[src/rtl/norm_shift_controller.sv]
// Normalization sequencer for the fraction datapath.
// It finds the leading one with a serial scan, one bit per cycle. It drives an
// external left-shifter, then returns the normalized fraction and the adjusted
// exponent through valid/ready handshakes.
module norm_shift_controller #(
  parameter int FRAC_W = 18,
  parameter int EXP_W  = 8
) (
  input  logic              clk,
  input  logic              rst,
  input  logic              in_valid_i,
  output logic              in_ready_o,
  input  logic [FRAC_W-1:0] in_fraction_i,
  input  logic [EXP_W-1:0]  in_exponent_i,
  output logic [FRAC_W-1:0] sh_fraction_o,
  output logic [EXP_W-1:0]  sh_amount_o,
  input  logic [FRAC_W-1:0] sh_result_i,
  output logic              out_valid_o,
  input  logic              out_ready_i,
  output logic [FRAC_W-1:0] out_fraction_o,
  output logic [EXP_W-1:0]  out_exponent_o,
  output logic              out_zero_o,
  output logic              out_underflow_o,
  output logic              busy_o
);

  typedef enum logic [1:0] {
    IDLE  = 2'd0,
    SCAN  = 2'd1,
    APPLY = 2'd2,
    DONE  = 2'd3
  } state_t;

  state_t            state_q, state_d;
  logic [FRAC_W-1:0] frac_q, frac_d;
  logic [EXP_W-1:0]  exp_q, exp_d;
  logic [EXP_W-1:0]  count_q, count_d;
  logic [FRAC_W-1:0] outFrac_q, outFrac_d;
  logic [EXP_W-1:0]  outExp_q, outExp_d;
  logic              outZero_q, outZero_d;
  logic              outUnderflow_q, outUnderflow_d;
  logic              scanBit;

  // Select the fraction bit under test, counting down from the MSB by the scan count
  always_comb begin
    scanBit = 1'b0;
    for (int i = 0; i < FRAC_W; i++) begin
      if (count_q == EXP_W'(i)) begin
        scanBit = frac_q[FRAC_W-1-i];
      end
    end
  end

  // Next-state and next-register logic for the IDLE/SCAN/APPLY/DONE sequence
  always_comb begin
    state_d        = state_q;
    frac_d         = frac_q;
    exp_d          = exp_q;
    count_d        = count_q;
    outFrac_d      = outFrac_q;
    outExp_d       = outExp_q;
    outZero_d      = outZero_q;
    outUnderflow_d = outUnderflow_q;
    case (state_q)
      IDLE: begin
        if (in_valid_i) begin
          frac_d         = in_fraction_i;
          exp_d          = in_exponent_i;
          count_d        = '0;
          outUnderflow_d = 1'b0;
          if (in_fraction_i == '0) begin
            outFrac_d = '0;
            outExp_d  = '0;
            outZero_d = 1'b1;
            state_d   = DONE;
          end else begin
            outZero_d = 1'b0;
            state_d   = SCAN;
          end
        end
      end
      SCAN: begin
        if (scanBit) begin
          outUnderflow_d = 1'b0;
          state_d        = APPLY;
        end else if (count_q == exp_q) begin
          outUnderflow_d = 1'b1;
          state_d        = APPLY;
        end else begin
          count_d = count_q + EXP_W'(1);
        end
      end
      APPLY: begin
        outFrac_d = sh_result_i;
        outExp_d  = exp_q - count_q;
        state_d   = DONE;
      end
      DONE: begin
        if (out_ready_i) begin
          outFrac_d      = '0;
          outExp_d       = '0;
          outZero_d      = 1'b0;
          outUnderflow_d = 1'b0;
          count_d        = '0;
          state_d        = IDLE;
        end
      end
      default: state_d = IDLE;
    endcase
  end

  // State and datapath registers; reset discards any operand in flight
  always_ff @(posedge clk or posedge rst) begin
    if (rst) begin
      state_q        <= IDLE;
      frac_q         <= '0;
      exp_q          <= '0;
      count_q        <= '0;
      outFrac_q      <= '0;
      outExp_q       <= '0;
      outZero_q      <= 1'b0;
      outUnderflow_q <= 1'b0;
    end else begin
      state_q        <= state_d;
      frac_q         <= frac_d;
      exp_q          <= exp_d;
      count_q        <= count_d;
      outFrac_q      <= outFrac_d;
      outExp_q       <= outExp_d;
      outZero_q      <= outZero_d;
      outUnderflow_q <= outUnderflow_d;
    end
  end

  assign in_ready_o      = (state_q == IDLE);
  assign busy_o          = (state_q != IDLE);
  assign out_valid_o     = (state_q == DONE);
  assign sh_fraction_o   = frac_q;
  assign sh_amount_o     = count_q;
  assign out_fraction_o  = outFrac_q;
  assign out_exponent_o  = outExp_q;
  assign out_zero_o      = outZero_q;
  assign out_underflow_o = outUnderflow_q;

endmodule

[config.mk]
export PLATFORM = asap7
export DESIGN_NAME = norm_shift_controller
export DESIGN_NICKNAME = d
export VERILOG_FILES = /design/src/rtl/norm_shift_controller.sv
export SDC_FILE = /design/constraint.sdc
export NUM_CORES = 1
export LEC_CHECK = 0
export ABC_AREA = 0
export BUFFER_PORTS_ARGS = -buffer_cell BUFx2_ASAP7_75t_R
export CAP_MARGIN = 20
export CORE_MARGIN = 1
export CORE_UTILIZATION = 54
export CORNER = TC
export CTS_CLUSTER_SIZE = 24
export DETAILED_ROUTE_END_ITERATION = 6
export PLACE_DENSITY = 0.82
export SKIP_CTS_REPAIR_TIMING = 1
export SYNTH_ARGS = -nofsm -noshare
export SYNTH_HDL_FRONTEND = slang
export SYNTH_SLANG_ARGS = --single-unit
[constraint.sdc]
# times in ps, capacitances in fF
create_clock -name clk -period 440 [get_ports clk]
set_clock_uncertainty 15 [all_clocks]
set_input_delay 22 -clock clk [delete_from_list [all_inputs] [get_ports clk]]
set_output_delay 22 -clock clk [all_outputs]
set_load 3 [all_outputs]
[asap7_excerpts/config.mk]
# Excerpt of asap7/config.mk
# A value set with ?= is a default, which the design's own settings replace.
export DONT_USE_CELLS          = *x1p*_ASAP7* *xp*_ASAP7*
export DONT_USE_CELLS          += SDF* ICG*
export IO_PLACER_H             ?= M4
export IO_PLACER_V             ?= M5
export PLACE_DENSITY ?= 0.60
export MIN_ROUTING_LAYER       ?= M2
export MIN_CLK_ROUTING_LAYER   ?= M4
export MAX_ROUTING_LAYER       ?= M7
[asap7_excerpts/tech.lef]
# Excerpt of asap7/lef/asap7_tech_1x_201209.lef
LAYER M1
  TYPE ROUTING ;
  DIRECTION VERTICAL ;
  PITCH 0.036 ;
  WIDTH 0.018 ;
END M1
LAYER M2
  TYPE ROUTING ;
  DIRECTION HORIZONTAL ;
  WIDTH 0.018 ;
  PITCH 0.045 0.036 ;
END M2
LAYER M3
  TYPE ROUTING ;
  DIRECTION VERTICAL ;
  PITCH 0.036 ;
  WIDTH 0.018 ;
END M3
LAYER M4
  TYPE ROUTING ;
  DIRECTION HORIZONTAL ;
  PITCH 0.048 ;
  WIDTH 0.024 ;
END M4
LAYER M5
  TYPE ROUTING ;
  DIRECTION VERTICAL ;
  PITCH 0.048 ;
  WIDTH 0.024 ;
END M5
LAYER M6
  TYPE ROUTING ;
  DIRECTION HORIZONTAL ;
  PITCH 0.064 ;
  WIDTH 0.032 ;
END M6
LAYER M7
  TYPE ROUTING ;
  DIRECTION VERTICAL ;
  PITCH 0.064 ;
  WIDTH 0.032 ;
  TYPE ROUTING ;
  DIRECTION VERTICAL ;
END M7
# Excerpt of asap7/lef/asap7sc7p5t_28_R_1x_220121a.lef
SITE asap7sc7p5t
  CLASS CORE ;
  SIZE 0.054 BY 0.270 ;
END asap7sc7p5t
[asap7_excerpts/setRC.tcl]
# Excerpt of asap7/setRC.tcl
# Resistance in kohm and capacitance in fF, per um of wire. Final timing uses extracted values instead.
set_layer_rc -layer M2 -resistance 4.62311E-02 -capacitance 1.84542E-01
set_layer_rc -layer M3 -resistance 3.63251E-02 -capacitance 1.53955E-01
set_layer_rc -layer M4 -resistance 2.03083E-02 -capacitance 1.89434E-01
set_layer_rc -layer M5 -resistance 1.93005E-02 -capacitance 1.71593E-01
set_layer_rc -layer M6 -resistance 1.18619E-02 -capacitance 1.76146E-01
set_layer_rc -layer M7 -resistance 1.25311E-02 -capacitance 1.47030E-01
set_wire_rc -signal -resistance 3.23151E-02 -capacitance 1.73323E-01
set_wire_rc -clock -resistance 5.13971E-02 -capacitance 1.44549E-01
[asap7_excerpts/cells.lib]
/* Parts of the Liberty data used for synthesis and timing (excerpt, values as in the source). It
   holds, for a selection of cell families, the type with the most total area after synthesis (run
   1). Some cells of the worst setup path after layout (run 1) are included. Delay tables are given
   for some arcs of that path, cut to the rows and columns near its slews and loads. Where several
   tables fit an arc's edges, the slowest sets its delay; tables that set no delay on this path are
   left out. Further tables are examples, with their first few index points only. All files have the
   units and conditions of the first. Other cells, attributes and tables are omitted. */
/* asap7/lib/NLDM/asap7sc7p5t_AO_RVT_TT_nldm_211120.lib.gz */
library (asap7sc7p5t_AO_RVT_TT_nldm_211120) {
  delay_model : table_lookup;
  capacitive_load_unit (1,ff);
  leakage_power_unit : "1pW";
  time_unit : "1ps";
  voltage_unit : "1V";
  nom_temperature : 25;
  nom_voltage : 0.7;
  operating_conditions (PVT_0P7V_25C) {
    process : 1;
    temperature : 25;
    voltage : 0.7;
  }
  lu_table_template (delay_template_7x7_x1) {
    variable_1 : input_net_transition;
    variable_2 : total_output_net_capacitance;
  }
  cell (AO21x1_ASAP7_75t_R) {
    area : 0.08748;
    leakage_power () {
      value : 121.333;
    }
    pin (Y) {
      direction : output;
      function : "(A1 * A2) + (B)";
    }
    pin (A1) {
      direction : input;
      capacitance : 0.556025;
    }
    pin (A2) {
      direction : input;
      capacitance : 0.57002;
    }
    pin (B) {
      direction : input;
      capacitance : 0.570737;
    }
  }
  cell (AO32x1_ASAP7_75t_R) {
    area : 0.11664;
    pin (Y) {
      direction : output;
      function : "(A1 * A2 * A3) + (B1 * B2)";
      timing () {
        related_pin : "A3";
        timing_sense : positive_unate;
        timing_type : combinational;
        when : "(A1 * A2 * B1 * !B2)";
        cell_fall (delay_template_7x7_x1) {
          index_1 ("5, 10, 20");
          index_2 ("0.72, 1.44");
          values ( \
            "29.8476, 33.2984", \
            "31.2542, 34.6926", \
            "33.9202, 37.3671" \
          );
        }
      }
    }
    pin (A1) {
      direction : input;
      capacitance : 0.502399;
    }
    pin (A2) {
      direction : input;
      capacitance : 0.416872;
    }
    pin (A3) {
      direction : input;
      capacitance : 0.465327;
    }
    pin (B1) {
      direction : input;
      capacitance : 0.443051;
    }
    pin (B2) {
      direction : input;
      capacitance : 0.401133;
    }
  }
}
/* asap7/lib/NLDM/asap7sc7p5t_INVBUF_RVT_TT_nldm_220122.lib.gz */
library (asap7sc7p5t_INVBUF_RVT_TT_nldm_211120) {
  lu_table_template (delay_template_7x7_x1) {
    variable_1 : input_net_transition;
    variable_2 : total_output_net_capacitance;
  }
  cell (INVx1_ASAP7_75t_R) {
    area : 0.04374;
    leakage_power () {
      value : 51.1588;
    }
    pin (Y) {
      direction : output;
      function : "!A";
      timing () {
        related_pin : "A";
        timing_sense : negative_unate;
        timing_type : combinational;
        cell_rise (delay_template_7x7_x1) {
          index_1 ("20, 40");
          index_2 ("1.44, 2.88");
          values ( \
            "15.2686, 21.1646", \
            "20.6986, 28.2361" \
          );
        }
      }
    }
    pin (A) {
      direction : input;
      capacitance : 0.619928;
    }
  }
}
/* asap7/lib/NLDM/asap7sc7p5t_OA_RVT_TT_nldm_211120.lib.gz */
library (asap7sc7p5t_OA_RVT_TT_nldm_211120) {
  cell (OA21x2_ASAP7_75t_R) {
    area : 0.10206;
    leakage_power () {
      value : 177.822;
    }
    pin (Y) {
      direction : output;
      function : "(A1 * B) + (A2 * B)";
    }
    pin (A1) {
      direction : input;
      capacitance : 0.554684;
    }
    pin (A2) {
      direction : input;
      capacitance : 0.584891;
    }
    pin (B) {
      direction : input;
      capacitance : 0.572654;
    }
  }
}
/* asap7/lib/NLDM/asap7sc7p5t_SEQ_RVT_TT_nldm_220123.lib */
library (asap7sc7p5t_SEQ_RVT_TT_nldm_220123) {
  lu_table_template (delay_template_7x7) {
    variable_1 : input_net_transition;
    variable_2 : total_output_net_capacitance;
  }
  power_lut_template (passive_power_template_7x1) {
    variable_1 : input_transition_time;
  }
  cell (DFFASRHQNx1_ASAP7_75t_R) {
    area : 0.37908;
    leakage_power () {
      value : 288.555;
    }
    pin (QN) {
      direction : output;
      function : "IQN";
      timing () {
        related_pin : "CLK";
        timing_sense : non_unate;
        timing_type : rising_edge;
        cell_fall (delay_template_7x7) {
          index_1 ("20, 40");
          index_2 ("0.72, 1.44");
          values ( \
            "57.3852, 63.2169", \
            "63.0432, 68.8819" \
          );
        }
      }
    }
    pin (CLK) {
      direction : input;
      capacitance : 0.462899;
      internal_power () {
        when : "(!D * !RESETN * !SETN * !QN)";
        rise_power (passive_power_template_7x1) {
          index_1 ("5, 10, 20");
          values ( \
            "0.267014, 0.264108, 0.259228" \
          );
        }
      }
    }
    pin (D) {
      direction : input;
      capacitance : 0.561679;
    }
    pin (RESETN) {
      direction : input;
      capacitance : 0.73979;
    }
    pin (SETN) {
      direction : input;
      capacitance : 1.07945;
    }
    ff (IQN,IQNN) {
      clear : "!SETN";
      clocked_on : "CLK";
      next_state : "!D";
      preset : "!RESETN";
    }
  }
}
/* asap7/lib/NLDM/asap7sc7p5t_SIMPLE_RVT_TT_nldm_211120.lib.gz */
library (asap7sc7p5t_SIMPLE_RVT_TT_nldm_211120) {
  lu_table_template (delay_template_7x7_x1) {
    variable_1 : input_net_transition;
    variable_2 : total_output_net_capacitance;
  }
  cell (FAx1_ASAP7_75t_R) {
    area : 0.20412;
    pin (CON) {
      direction : output;
      function : "(!A * !B) + (!A * !CI) + (!B * !CI)";
      timing () {
        related_pin : "CI";
        timing_sense : negative_unate;
        timing_type : combinational;
        when : "(!A * B)";
        cell_rise (delay_template_7x7_x1) {
          index_1 ("10, 20, 40");
          index_2 ("0.72, 1.44, 2.88, 5.76");
          values ( \
            "20.0723, 25.8776, 37.3081, 60.1437", \
            "23.0903, 28.9828, 40.3977, 63.193", \
            "29.4827, 35.5839, 47.0042, 69.6555" \
          );
        }
      }
    }
    pin (SN) {
      direction : output;
      function : "(A * B * !CI) + (A * !B * CI) + (!A * B * CI) + (!A * !B * !CI)";
    }
    pin (A) {
      direction : input;
      capacitance : 1.82696;
    }
    pin (B) {
      direction : input;
      capacitance : 1.99671;
    }
    pin (CI) {
      direction : input;
      capacitance : 1.49446;
    }
  }
  cell (MAJx2_ASAP7_75t_R) {
    area : 0.13122;
    pin (Y) {
      direction : output;
      function : "(A * B) + (A * C) + (B * C)";
      timing () {
        related_pin : "C";
        timing_sense : positive_unate;
        timing_type : combinational;
        when : "(A * !B)";
        cell_rise (delay_template_7x7_x1) {
          index_1 ("5, 10, 20, 40, 80");
          index_2 ("1.44, 2.88");
          values ( \
            "22.9437, 26.6765", \
            "24.3646, 28.1007", \
            "26.8897, 30.6036", \
            "31.1481, 34.9184", \
            "37.4861, 41.3613" \
          );
        }
      }
    }
    pin (A) {
      direction : input;
      capacitance : 0.597618;
    }
    pin (B) {
      direction : input;
      capacitance : 1.12771;
    }
    pin (C) {
      direction : input;
      capacitance : 0.95901;
    }
  }
  cell (NAND2x1_ASAP7_75t_R) {
    area : 0.08748;
    pin (Y) {
      direction : output;
      function : "(!A) + (!B)";
      timing () {
        related_pin : "A";
        timing_sense : negative_unate;
        timing_type : combinational;
        cell_fall (delay_template_7x7_x1) {
          index_1 ("20, 40");
          index_2 ("0.72, 1.44, 2.88, 5.76");
          values ( \
            "10.6367, 13.1409, 17.5877, 25.8649", \
            "13.2224, 16.3091, 21.5071, 30.6774" \
          );
        }
      }
    }
    pin (A) {
      direction : input;
      capacitance : 0.990183;
    }
    pin (B) {
      direction : input;
      capacitance : 0.990331;
    }
  }
  cell (XNOR2x2_ASAP7_75t_R) {
    area : 0.16038;
    pin (Y) {
      direction : output;
      function : "(A * B) + (!A * !B)";
      timing () {
        related_pin : "B";
        timing_sense : negative_unate;
        timing_type : combinational;
        when : "!A";
        cell_fall (delay_template_7x7_x1) {
          index_1 ("10, 20, 40");
          index_2 ("1.44, 2.88, 5.76");
          values ( \
            "35.6131, 39.2336, 45.1802", \
            "38.2382, 41.883, 47.8217", \
            "42.1618, 45.8018, 51.7357" \
          );
        }
      }
    }
    pin (A) {
      direction : input;
      capacitance : 0.972655;
    }
    pin (B) {
      direction : input;
      capacitance : 0.940348;
    }
  }
}
# Use of the excerpt's cells after synthesis (run 1)
synth_cell_usage:
  columns: ["lib_cell", "count", "area_um2"]
  rows:
  - ["DFFASRHQNx1", 64, 24.261]
  - ["OA21x2", 30, 3.062]
  - ["AO21x1", 33, 2.887]
  - ["INVx1", 63, 2.756]
  - ["AO32x1", 22, 2.566]
  - ["XNOR2x2", 10, 1.604]
  - ["NAND2x1", 18, 1.575]
  - ["FAx1", 4, 0.816]
  - ["MAJx2", 4, 0.525]
  - ["types not in the excerpt (27)", 107, 11.168]
  - ["all cells", 355, 51.220]

# Slew, load and delay along the final worst setup path (run 1)
# Extracted parasitics: loads include the wires, and delays are computed at the effective capacitance, not at the whole load.
layout_launch:
  kind: "register to register"
  launch_clk_at_ps: 63.7
layout_arcs:
  columns: ["lib_cell", "pins", "edges", "wire_delay_in_ps", "input_transition_ps", "fanout", "output_load_fF", "arc_delay_ps", "out_arrival_ps"]
  rows:
  - ["DFFASRHQNx1", "CLK->QN", "rise->fall", 0.0, 34.6, 2, 1.43, 67.3, 130.9]
  - ["INVx1", "A->Y", "fall->rise", 0.1, 27.5, 2, 1.96, 19.6, 150.6]
  - ["NAND2x1", "A->Y", "rise->fall", 0.2, 24.3, 1, 1.57, 14.2, 165.0]
  - ["FAx1", "CI->CON", "fall->rise", 0.1, 20.9, 1, 0.80, 24.0, 189.1]
  - ["INVx1", "A->Y", "rise->fall", 0.1, 38.1, 1, 1.55, 17.8, 207.0]
  - ["FAx1", "CI->CON", "fall->rise", 0.1, 19.8, 1, 0.70, 22.8, 230.0]
  - ["INVx1", "A->Y", "rise->fall", 0.0, 38.0, 1, 1.69, 18.4, 248.4]
  - ["FAx1", "CI->CON", "fall->rise", 0.2, 20.8, 2, 1.93, 33.1, 281.7]
  - ["INVx1", "A->Y", "rise->fall", 0.2, 60.4, 1, 1.53, 21.3, 303.2]
  - ["FAx1", "CI->CON", "fall->rise", 0.1, 24.1, 2, 2.09, 35.4, 338.7]
  - ["MAJx2", "C->Y", "rise->rise", 0.2, 56.2, 1, 1.08, 32.7, 371.7]
  - ["MAJx2", "C->Y", "rise->rise", 0.1, 12.0, 1, 1.03, 23.8, 395.6]
  - ["XNOR2x2", "B->Y", "rise->fall", 0.1, 11.7, 1, 0.50, 33.7, 429.3]
  - ["AO32x1", "A3->Y", "fall->fall", 0.0, 8.7, 1, 0.61, 30.4, 459.7]
layout_path_end:
  t_arrival_ps: 459.8
  required_ps: 484.1
  path_slack_ps: 24.4

==> results of run 1 <==
==> worst max-delay path, stage by stage (launching register included) <==
cell and delay, ps:
DFFASRHQNx1 67, INVx1 20, NAND2x1 14, FAx1 24
INVx1 18, FAx1 23, INVx1 18, FAx1 33
INVx1 21, FAx1 35, MAJx2 33, MAJx2 24
XNOR2x2 34, AO32x1 30
==> routing by layer <==
layer  up-vias  track usage  share of wire  routed length [µm]
M7           -            0              0                   0
M6           0            0         0.0023                   3
M5           2       0.0327          0.044                  56
M4          74       0.0438           0.13                 168
M3         415        0.200           0.53                 682
M2        2445        0.201           0.29                 376
M1        1710            -              -                   -
==> worst min-delay path by stage <==
stage | depth (start not counted) | end | from | slack (ps)
after floorplan | 1 | exp_q[0] | in_exponent_i[0] | 18
after global placement | 2 | exp_q[5] | in_exponent_i[5] | 34
after detailed placement | 2 | exp_q[5] | in_exponent_i[5] | 34
after CTS | 2 | exp_q[7] | in_exponent_i[7] | -44
after global routing | 2 | sh_fraction_o[0] | in_fraction_i[0] | -41
final | 2 | sh_fraction_o[0] | in_fraction_i[0] | -38
==> layout make-up <==
| class | count | area, µm² | share of cell area |
|---|---|---|---|
| Clock buffer | 11 | 1.04 | 0.0142 |
| Clock inverter | 5 | 0.467 | 0.00641 |
| Inverter | 65 | 2.89 | 0.0397 |
| Multi-Input combinational cell | 202 | 22.1 | 0.303 |
| Sequential cell | 64 | 24.3 | 0.333 |
| Tap cell | 70 | 2.04 | 0.0281 |
| Tie cell | 64 | 2.80 | 0.0385 |
| Timing Repair Buffer | 234 | 17.2 | 0.236 |
==> stage by stage <==
stage          hold slack [ps]  setup WS, ps  power, mW  area [µm²]
6_report                 -38.4          24.4       1.03        72.8
5_1_grt                  -41.4          5.92       1.07        72.8
4_1_cts                  -43.6          28.3      0.950        64.0
3_5_place_dp              34.4          34.6      0.841        62.5
3_3_place_gp              34.3          40.8      0.834        62.5
2_1_floorplan             17.7          20.2      0.743        54.0
==> cells in the final DEF (no fill, tap or decap), drive strengths merged, types with 2 or more instances in the layout <==
master | Yosys | routed
BUF | 23 | 245
INV | 65 | 70
DFFASRHQN | 64 | 64
TIEHI | 1 | 64
AO21 | 34 | 34
OA21 | 30 | 30
AO32 | 22 | 22
NAND2 | 18 | 18
AND3 | 12 | 12
AND2 | 11 | 11
XNOR2 | 11 | 11
NOR2 | 10 | 10
AO221 | 7 | 7
OA211 | 5 | 5
AND4 | 5 | 5
OAI22 | 5 | 5
OR4 | 4 | 4
OR3 | 4 | 4
OAI21 | 4 | 4
MAJ | 4 | 4
FA | 4 | 4
OR2 | 3 | 3
AND5 | 3 | 3
OA22 | 2 | 2
==> sequential cells by signal, summed over array words and instances, names as in the netlist <==
name	count
exp_q	8
out_fraction_o	18
out_exponent_o	8
sh_fraction_o	18
out_zero_o	1
state_q	2
sh_amount_o	8
out_underflow_o	1
==> kinds of logic after synthesis <==
group / synth area share
simple gates: 0.135
compound gates: 0.235
buf+inv: 0.0948
xor+xnor: 0.0347
fa+ha+maj: 0.0262
flops: 0.474
other cells: 0.000854
==> cells in the mapped netlist, drive strengths merged <==
| cell | n | share of area |
|---|---|---|
| AND2 | 11 | 0.019 |
| AO21 | 34 | 0.058 |
| OA21 | 30 | 0.060 |
| OR4 | 4 | 0.0080 |
| OA211 | 5 | 0.011 |
| FA | 4 | 0.016 |
| OR3 | 4 | 0.0068 |
| DFFASRHQN | 64 | 0.47 |
| BUF | 23 | 0.039 |
| NOR2 | 10 | 0.017 |
| AO22 | 1 | 0.0026 |
| AND3 | 12 | 0.023 |
| NAND2 | 18 | 0.031 |
| OA22 | 2 | 0.0057 |
| AO32 | 22 | 0.050 |
| OR2 | 3 | 0.0051 |
| AND4 | 5 | 0.010 |
| MAJ | 4 | 0.010 |
| XNOR2 | 11 | 0.035 |
| NOR3 | 1 | 0.0031 |
| OAI21 | 4 | 0.0091 |
| AND5 | 3 | 0.010 |
| INV | 65 | 0.056 |
| TIEHI | 1 | 0.00085 |
| OR5 | 1 | 0.0023 |
| AOI21 | 1 | 0.0023 |
| AO221 | 7 | 0.021 |
| OAI22 | 5 | 0.014 |
==> power groups by stage <==
stage               Combinational, mW  Clock [mW]  Sequential, mW
floorplan                       0.442           0           0.300
global placement                0.524           0           0.310
detailed placement              0.530           0           0.311
CTS                             0.532       0.113           0.305
global route                    0.640       0.118           0.310
finish                          0.614       0.113           0.306
==> results.md, run 1 <==
- Fin util: 0.796
- Required time of the critical path: 484 ps
- Slew of the pin with the lowest slew margin: 176 ps
- CP endpoint kind: flip-flop
- Worst setup endpoint: out_exponent_o[7]
- Area Growth Syn to Fin: 42.0%
- Max-cap violations: 0
- Post-Syn Area per Cell: 0.144 µm²
- Die Y-Extent: 11.7 µm
- CP Launch Type: flip-flop
- Total negative setup slack: 0 ps
- Clk root buf: BUFx2
- Largest net degree at the start of global routing: 40
- Internal power: 0.600 mW
- Reg2Reg Setup Slack: 24 ps
- Final min period: 416 ps
- RSZ-0062 raised after global routing: false
- Core ar.: 91.3 µm²
- Post-synthesis sequential area ratio: 0.474
- Worst-Skew Late Latency: 65 ps
- Number of nets with antenna violations after routing: 0
- CP Class: flip-flop to flip-flop
- Switch share: 0.419
- TritonCTS Sinks: 64
- First-pass DRT Iterations: 4
- Post-Syn Area: 51.2 µm²
- Synth Warn #: 1
- Max Slew Vio Count: 0
- Final hold vios: 44
- Share of cells above drive strength 1: 0.505
- Placed Cells: 579
- Reg2reg start: sh_amount_o[0]
- Launch point of the worst path: sh_amount_o[0]
- Fin cells: 715
- FILL cells: 419
- CP max FO: 2
- Comb pwr share: 0.595
- Final setup violation count: 0
- Synthesized instance count: 355
- Failing checks: hold timing
- Fin Hold WS: -38.4 ps
- Static Leak: 51.7 nW
- GRT Overall Usage: 0.0971
- # H-tree levels: 3
- GP Congestion: 0.544
- Synth unique cells: 36
- FMAX: 2410 MHz
- Period utilisation layout: 0.945
- Arrival @ worst endpoint: 460 ps
- Num ports: 105
- First-pass GRT wire length: 1730 µm
- Sw Pwr: 0.433 mW
- Maximum VDD drop: 4790 µV
- Final Net Count: 692
- Std-Cell Rows: 35
- Reg power frac: 0.296
- Synth Register Bits: 64
- Clk slew on worst S/H paths: 37 ps
- Die area: 138 µm²
- Status: finished, violations left
- DR WL/cell: 1.80 µm
- Relative slew slack: 0.449
- Port Buffer Count: 104
- Number of diodes: 0
- Max clock buf depth: 2
- Total gr overflow: 0
- Pwr Density: 14200 nW/µm²
- Clock power share: 0.109
- Post-DP HPWL: 831 µm
- Die Wd: 11.7 µm
- Reg2reg path depth: 13
- # DRC: 0
- Vias in the first global route: 3773
- Initial DRC Count: 102
- Via count: 4646
- Initial Utilization: 0.561
- CTS Buf Count: 9
- CTS tree: built
- Type of the worst min-delay path: primary input to flip-flop
- Final wirelength: 1290 µm
- R2r endpoint: out_exponent_o[7]
- Via density: 6.50
No activity file was read; power rests on OpenSTA's default activity.
==> run 2: changes to the inputs <==
- CORE_UTILIZATION: 54 -> 49
- PLACE_DENSITY: 0.82 -> 0.78
- clock period: 440 -> 371 ps (I/O delays scaled with it)
==> run 2 against run 1 <==
Critical path depth unchanged. Count of clock-buffer cells in the layout increased by 1. First-iteration DRC count increased by 18%. Sequential power up 16%. Final area increased by 2.2%. Global-route usage shrank 0.47 points. Worst hold slack worse by 1.2 ps. Routed wire length grew 0.47%. The run ends with hold timing, setup timing unresolved.
==> results.md, run 2 (synthesis results as in run 1) <==
- Arrival @ worst endpoint: 451 ps
- Largest net degree at the start of global routing: 35
- Initial DRC Count: 120
- Final setup violation count: 13
- Num ports: 105
- Worst setup endpoint: out_exponent_o[7]
- Final setup margin: -32.4 ps
- RSZ-0062 raised after global routing: true
- Commonest cells after routing, fill and taps aside: 237 x BUFx2, 64 x DFFASRHQNx1, 64 x TIEHIx1
- Post-DP HPWL: 867 µm
- Final Net Count: 709
- Launch point of the worst path: sh_amount_o[0]
- Max-cap violations: 0
- CP max FO: 2
- Port Buffer Count: 104
- Relative slew slack: 0.564
- CTS tree: built
- Worst path depth: 13
- Core ar.: 101 µm²
- CP Class: flip-flop to flip-flop
- Required time of the critical path: 418 ps
- GP Congestion: 0.546
- Die area: 149 µm²
- Family with the most delay on the worst path: adder cells
- Reg2Reg Setup Slack: -32 ps
- Total negative setup slack: -137 ps
- Initial Utilization: 0.505
- Clk slew on worst S/H paths: 34 ps
- CP endpoint kind: flip-flop
- Reg2reg start: sh_amount_o[0]
- Status: finished, violations left
- Via density: 6.36
- Critical Path Most Common Cell: FAx1
- Maximum VDD drop: 6310 µV
- Fin Hold WS: -39.6 ps
- Buf/Inv on CP: 4
- Worst-Skew Late Latency: 66 ps
- Failing checks: hold timing, setup timing
- Slowest CP cell: DFFASRHQNx1
- Total power: 1.26 mW
- R2r endpoint: out_exponent_o[7]
- Max clock buf depth: 2
- Number of diodes: 0
- Std-Cell Rows: 37
- Worst path cell trace: INVx2 > NAND2x1 > FAx1 > INVx1 > FAx1 > INVx1 > FAx1 > INVx1 > FAx1 > MAJx2 > MAJx2 > XNOR2x2 > AO32x1
- # DRC: 0
- DR WL/cell: 1.76 µm
- Via count: 4680
- Pwr Density: 16900 nW/µm²
- Die Wd: 12.2 µm
- # H-tree levels: 3
- Period utilisation layout: 1.09
- Final wirelength: 1290 µm
- CTS Buf Count: 9
- Place WS: -28.1 ps
- Slowest Stage Delay on Critical Path: 72 ps
- TritonCTS Sinks: 64
- Area Growth Syn to Fin: 45.2%
- Share of cells above drive strength 1: 0.520
- First-pass DRT Iterations: 4
- Number of nets with antenna violations after routing: 0
- Die Y-Extent: 12.2 µm
- Final min period: 403 ps
- Clk root buf: BUFx2
- Reg2reg path depth: 13
- FMAX: 2480 MHz
- Total gr overflow: 0
- First-pass GRT wire length: 1770 µm
- Fin util: 0.733
- Max Slew Vio Count: 0
- Vias in the first global route: 3738
- Slew of the pin with the lowest slew margin: 140 ps
- Final hold vios: 35
- CP Launch Type: flip-flop
- GRT Overall Usage: 0.0923
- Type of the worst min-delay path: primary input to flip-flop
- Static Leak: 53.9 nW
- Commonest non-fill, non-tap cell in the layout: BUFx2
## run 2: worst register-to-register path: cells and delay by family, from the launching register on
kind,cells,stage delay (ps)
adder cells (fa/ha/maj),6,166
buffers and inverters,4,72
flip-flops,1,72
AND/OR/NAND/NOR,1,13
XOR/XNOR,1,34
AO/OA/AOI/OAI,1,31
## run 2: layout make-up
type,instances,area [µm²]
Clock buffer,12,1.11
Clock inverter,4,0.321
Fill cell,460,27.0
Inverter,65,2.90
Multi-Input combinational cell,202,22.1
Sequential cell,64,24.3
Tap cell,74,2.16
Tie cell,64,2.80
Timing Repair Buffer,251,18.8
## run 2: worst min-delay path by stage
| stage | start | cells after the start | slack, ps | end |
|---|---|---|---|---|
| final | sh_result_i[0] | 2 | -40 | out_fraction_o[0] |
| after global routing | sh_result_i[0] | 2 | -45 | out_fraction_o[0] |
| after CTS | in_exponent_i[4] | 2 | -47 | exp_q[4] |
| after detailed placement | in_exponent_i[7] | 2 | 31 | exp_q[7] |
| after global placement | in_exponent_i[7] | 2 | 31 | exp_q[7] |
| after floorplan | in_exponent_i[0] | 1 | 14 | exp_q[0] |
## run 2: power by group
part | total (mW) | switching [mW] | internal [mW]
logic | 0.773 | 0.390 | 0.383
clock network | 0.129 | 0.0777 | 0.0518
registers | 0.354 | 0.0487 | 0.305
## run 2: per-layer routing
layer | GRT usage | wire length [µm]
M7 | 0 | 0
M6 | 0 | 0
M5 | 0.0379 | 56
M4 | 0.0353 | 165
M3 | 0.177 | 667
M2 | 0.206 | 404
## run 2: per-stage QoR
stage	cell area [µm²]	cells
after floorplan	54.0	418
after global placement	63.8	595
after detailed placement	63.8	595
after CTS	65.2	611
after global routing	74.4	736
final	74.4	736
==> run 3: changes to the inputs <==
- BUFFER_PORTS_ARGS: -buffer_cell BUFx2_ASAP7_75t_R -> default
- CORE_UTILIZATION: 49 -> 57
- DONT_BUFFER_PORTS: default -> 1
- SKIP_LAST_GASP: default -> 1
==> run 3 against run 2 <==
Critical path depth is the same. Final cell count shrank 17%. Critical path type unchanged. Flip-flop and latch count is the same. Total power shrank 6.0%. Highest routed layer unchanged. Non-clock buffer count shrank 122. Clock power grew 5%. The run still ends with hold timing, setup timing unresolved. Via count shrank 11%. Final area shrank 12%.
==> results.md, run 3 (synthesis results as in run 1) <==
- Worst-Skew Late Latency: 65 ps
- Num ports: 105
- Number of nets with antenna violations after routing: 0
- Reg2reg path depth: 13
- GP Congestion: 0.549
- First-pass DRT Iterations: 4
- CTS tree: built
- Core ar.: 86.8 µm²
- FILL cells: 421
- CP Class: flip-flop to flip-flop
- Via count: 4159
- Via density: 6.84
- Die area: 132 µm²
- Launch point of the worst path: sh_amount_o[0]
- Final hold vios: 45
- GRT Overall Usage: 0.0938
- Largest net degree at the start of global routing: 43
- M3 WL: 537 µm
- Fin util: 0.755
- Max clock buf depth: 2
- Commonest non-fill, non-tap cell in the layout: BUFx2
- Worst path depth: 13
- M4 routed WL: 160 µm
- Required time of the critical path: 417 ps
- Clk slew on worst S/H paths: 37 ps
- Vias in the first global route: 3332
- Family with the most delay on the worst path: adder cells
- First-pass GRT wire length: 1610 µm
- Commonest cells after routing, fill and taps aside: 112 x BUFx2, 64 x DFFASRHQNx1, 64 x TIEHIx1
- CP endpoint kind: flip-flop
- Reg2Reg Setup Slack: -39 ps
- Die Y-Extent: 11.5 µm
- Final setup margin: -39.4 ps
- Slowest CP cell: DFFASRHQNx1
- Final wirelength: 1120 µm
- Pwr Density: 18000 nW/µm²
- Period utilisation layout: 1.11
- Post-DP HPWL: 777 µm
- CP Launch Type: flip-flop
- Final min period: 410 ps
- Critical Path Most Common Cell: FAx1
- # H-tree levels: 3
- Max Slew Vio Count: 0
- Std-Cell Rows: 34
- Reg2reg start: sh_amount_o[0]
- # DRC: 0
- DR WL/cell: 1.85 µm
- RSZ-0062 raised after global routing: true
- Fin Hold WS: -29.4 ps
- M2 Routed Length: 353 µm
- Area Growth Syn to Fin: 28.0%
- Type of the worst min-delay path: primary input to flip-flop
- TritonCTS Sinks: 64
- Total power: 1.18 mW
- Arrival @ worst endpoint: 456 ps
- Total gr overflow: 0
- Die Wd: 11.5 µm
- Relative slew slack: 0.422
- Final setup violation count: 8
- Slew of the pin with the lowest slew margin: 185 ps
- Number of diodes: 0
- CTS Buf Count: 9
- Failing checks: hold timing, setup timing
- Buf/Inv on CP: 4
- Final Net Count: 587
- Maximum VDD drop: 4940 µV
- Worst setup endpoint: out_exponent_o[7]
- Share of cells above drive strength 1: 0.413
- Port Buffer Count: 0
- Clk root buf: BUFx2
- Initial Utilization: 0.590
- Highest routed layer: M5
- Worst path cell trace: INVx2 > NAND2x1 > FAx1 > INVx1 > FAx1 > INVx1 > FAx1 > INVx1 > FAx1 > MAJx2 > MAJx2 > XNOR2x2 > AO32x1
- Status: finished, violations left
- Initial DRC Count: 97
- Slowest Stage Delay on Critical Path: 71 ps
- FMAX: 2440 MHz
- CP max FO: 2
- R2r endpoint: out_exponent_o[7]
- Max-cap violations: 0
- Static Leak: 45.6 nW
-- run 3: power by group --
| group | total (mW) | switching, mW | internal [mW] |
|---|---|---|---|
| logic | 0.692 | 0.366 | 0.326 |
| registers | 0.354 | 0.0485 | 0.305 |
| clock network | 0.135 | 0.0812 | 0.0541 |
-- run 3: metrics by stage --
stage               hold WS [ps]  cells  cell area [µm²]  setup WS [ps]  setup TNS, ps
floorplan                   14.2    418             54.0          -38.3          -38.3
global placement            14.3    486             56.1          -19.0          -37.5
detailed placement          14.4    486             56.1          -27.1          -67.5
CTS                        -63.5    502             57.6          -33.2           -120
global route               -35.1    608             65.5          -51.1           -144
finish                     -29.4    608             65.5          -39.4          -60.9
-- run 3: final cells by class --
type	instances	area, µm²	share of cell area
repair buffers	129	9.96	0.152
well taps	68	1.98	0.0303
flip-flops and latches	64	24.3	0.370
clock inverters	5	0.452	0.00690
tie cells	64	2.80	0.0427
inverters	65	2.90	0.0443
multi-input cells	202	22.1	0.337
clock buffers	11	1.06	0.0162
-- run 3: layer usage --
layer,up-vias,track usage
M1,1498,-
M2,2239,0.210
M3,343,0.168
M4,79,0.0460
M5,0,0.0435
M6,0,0
M7,-,0
-- run 3: worst min-delay path, cell delays in order --
cell and delay [ps]:
BUFx2 15, OA21x2 22, BUFx2 17
-- run 3: how the worst min path moves through the flow --
stage / from / to / slack, ps / cells past startpoint
finish: in_exponent_i[6] / exp_q[6] / -29 / 3
detailed placement: in_exponent_i[7] / exp_q[7] / 14 / 1
CTS: in_exponent_i[7] / exp_q[7] / -64 / 1
floorplan: in_exponent_i[0] / exp_q[0] / 14 / 1
global route: in_exponent_i[7] / exp_q[7] / -35 / 3
global placement: in_exponent_i[7] / exp_q[7] / 14 / 1
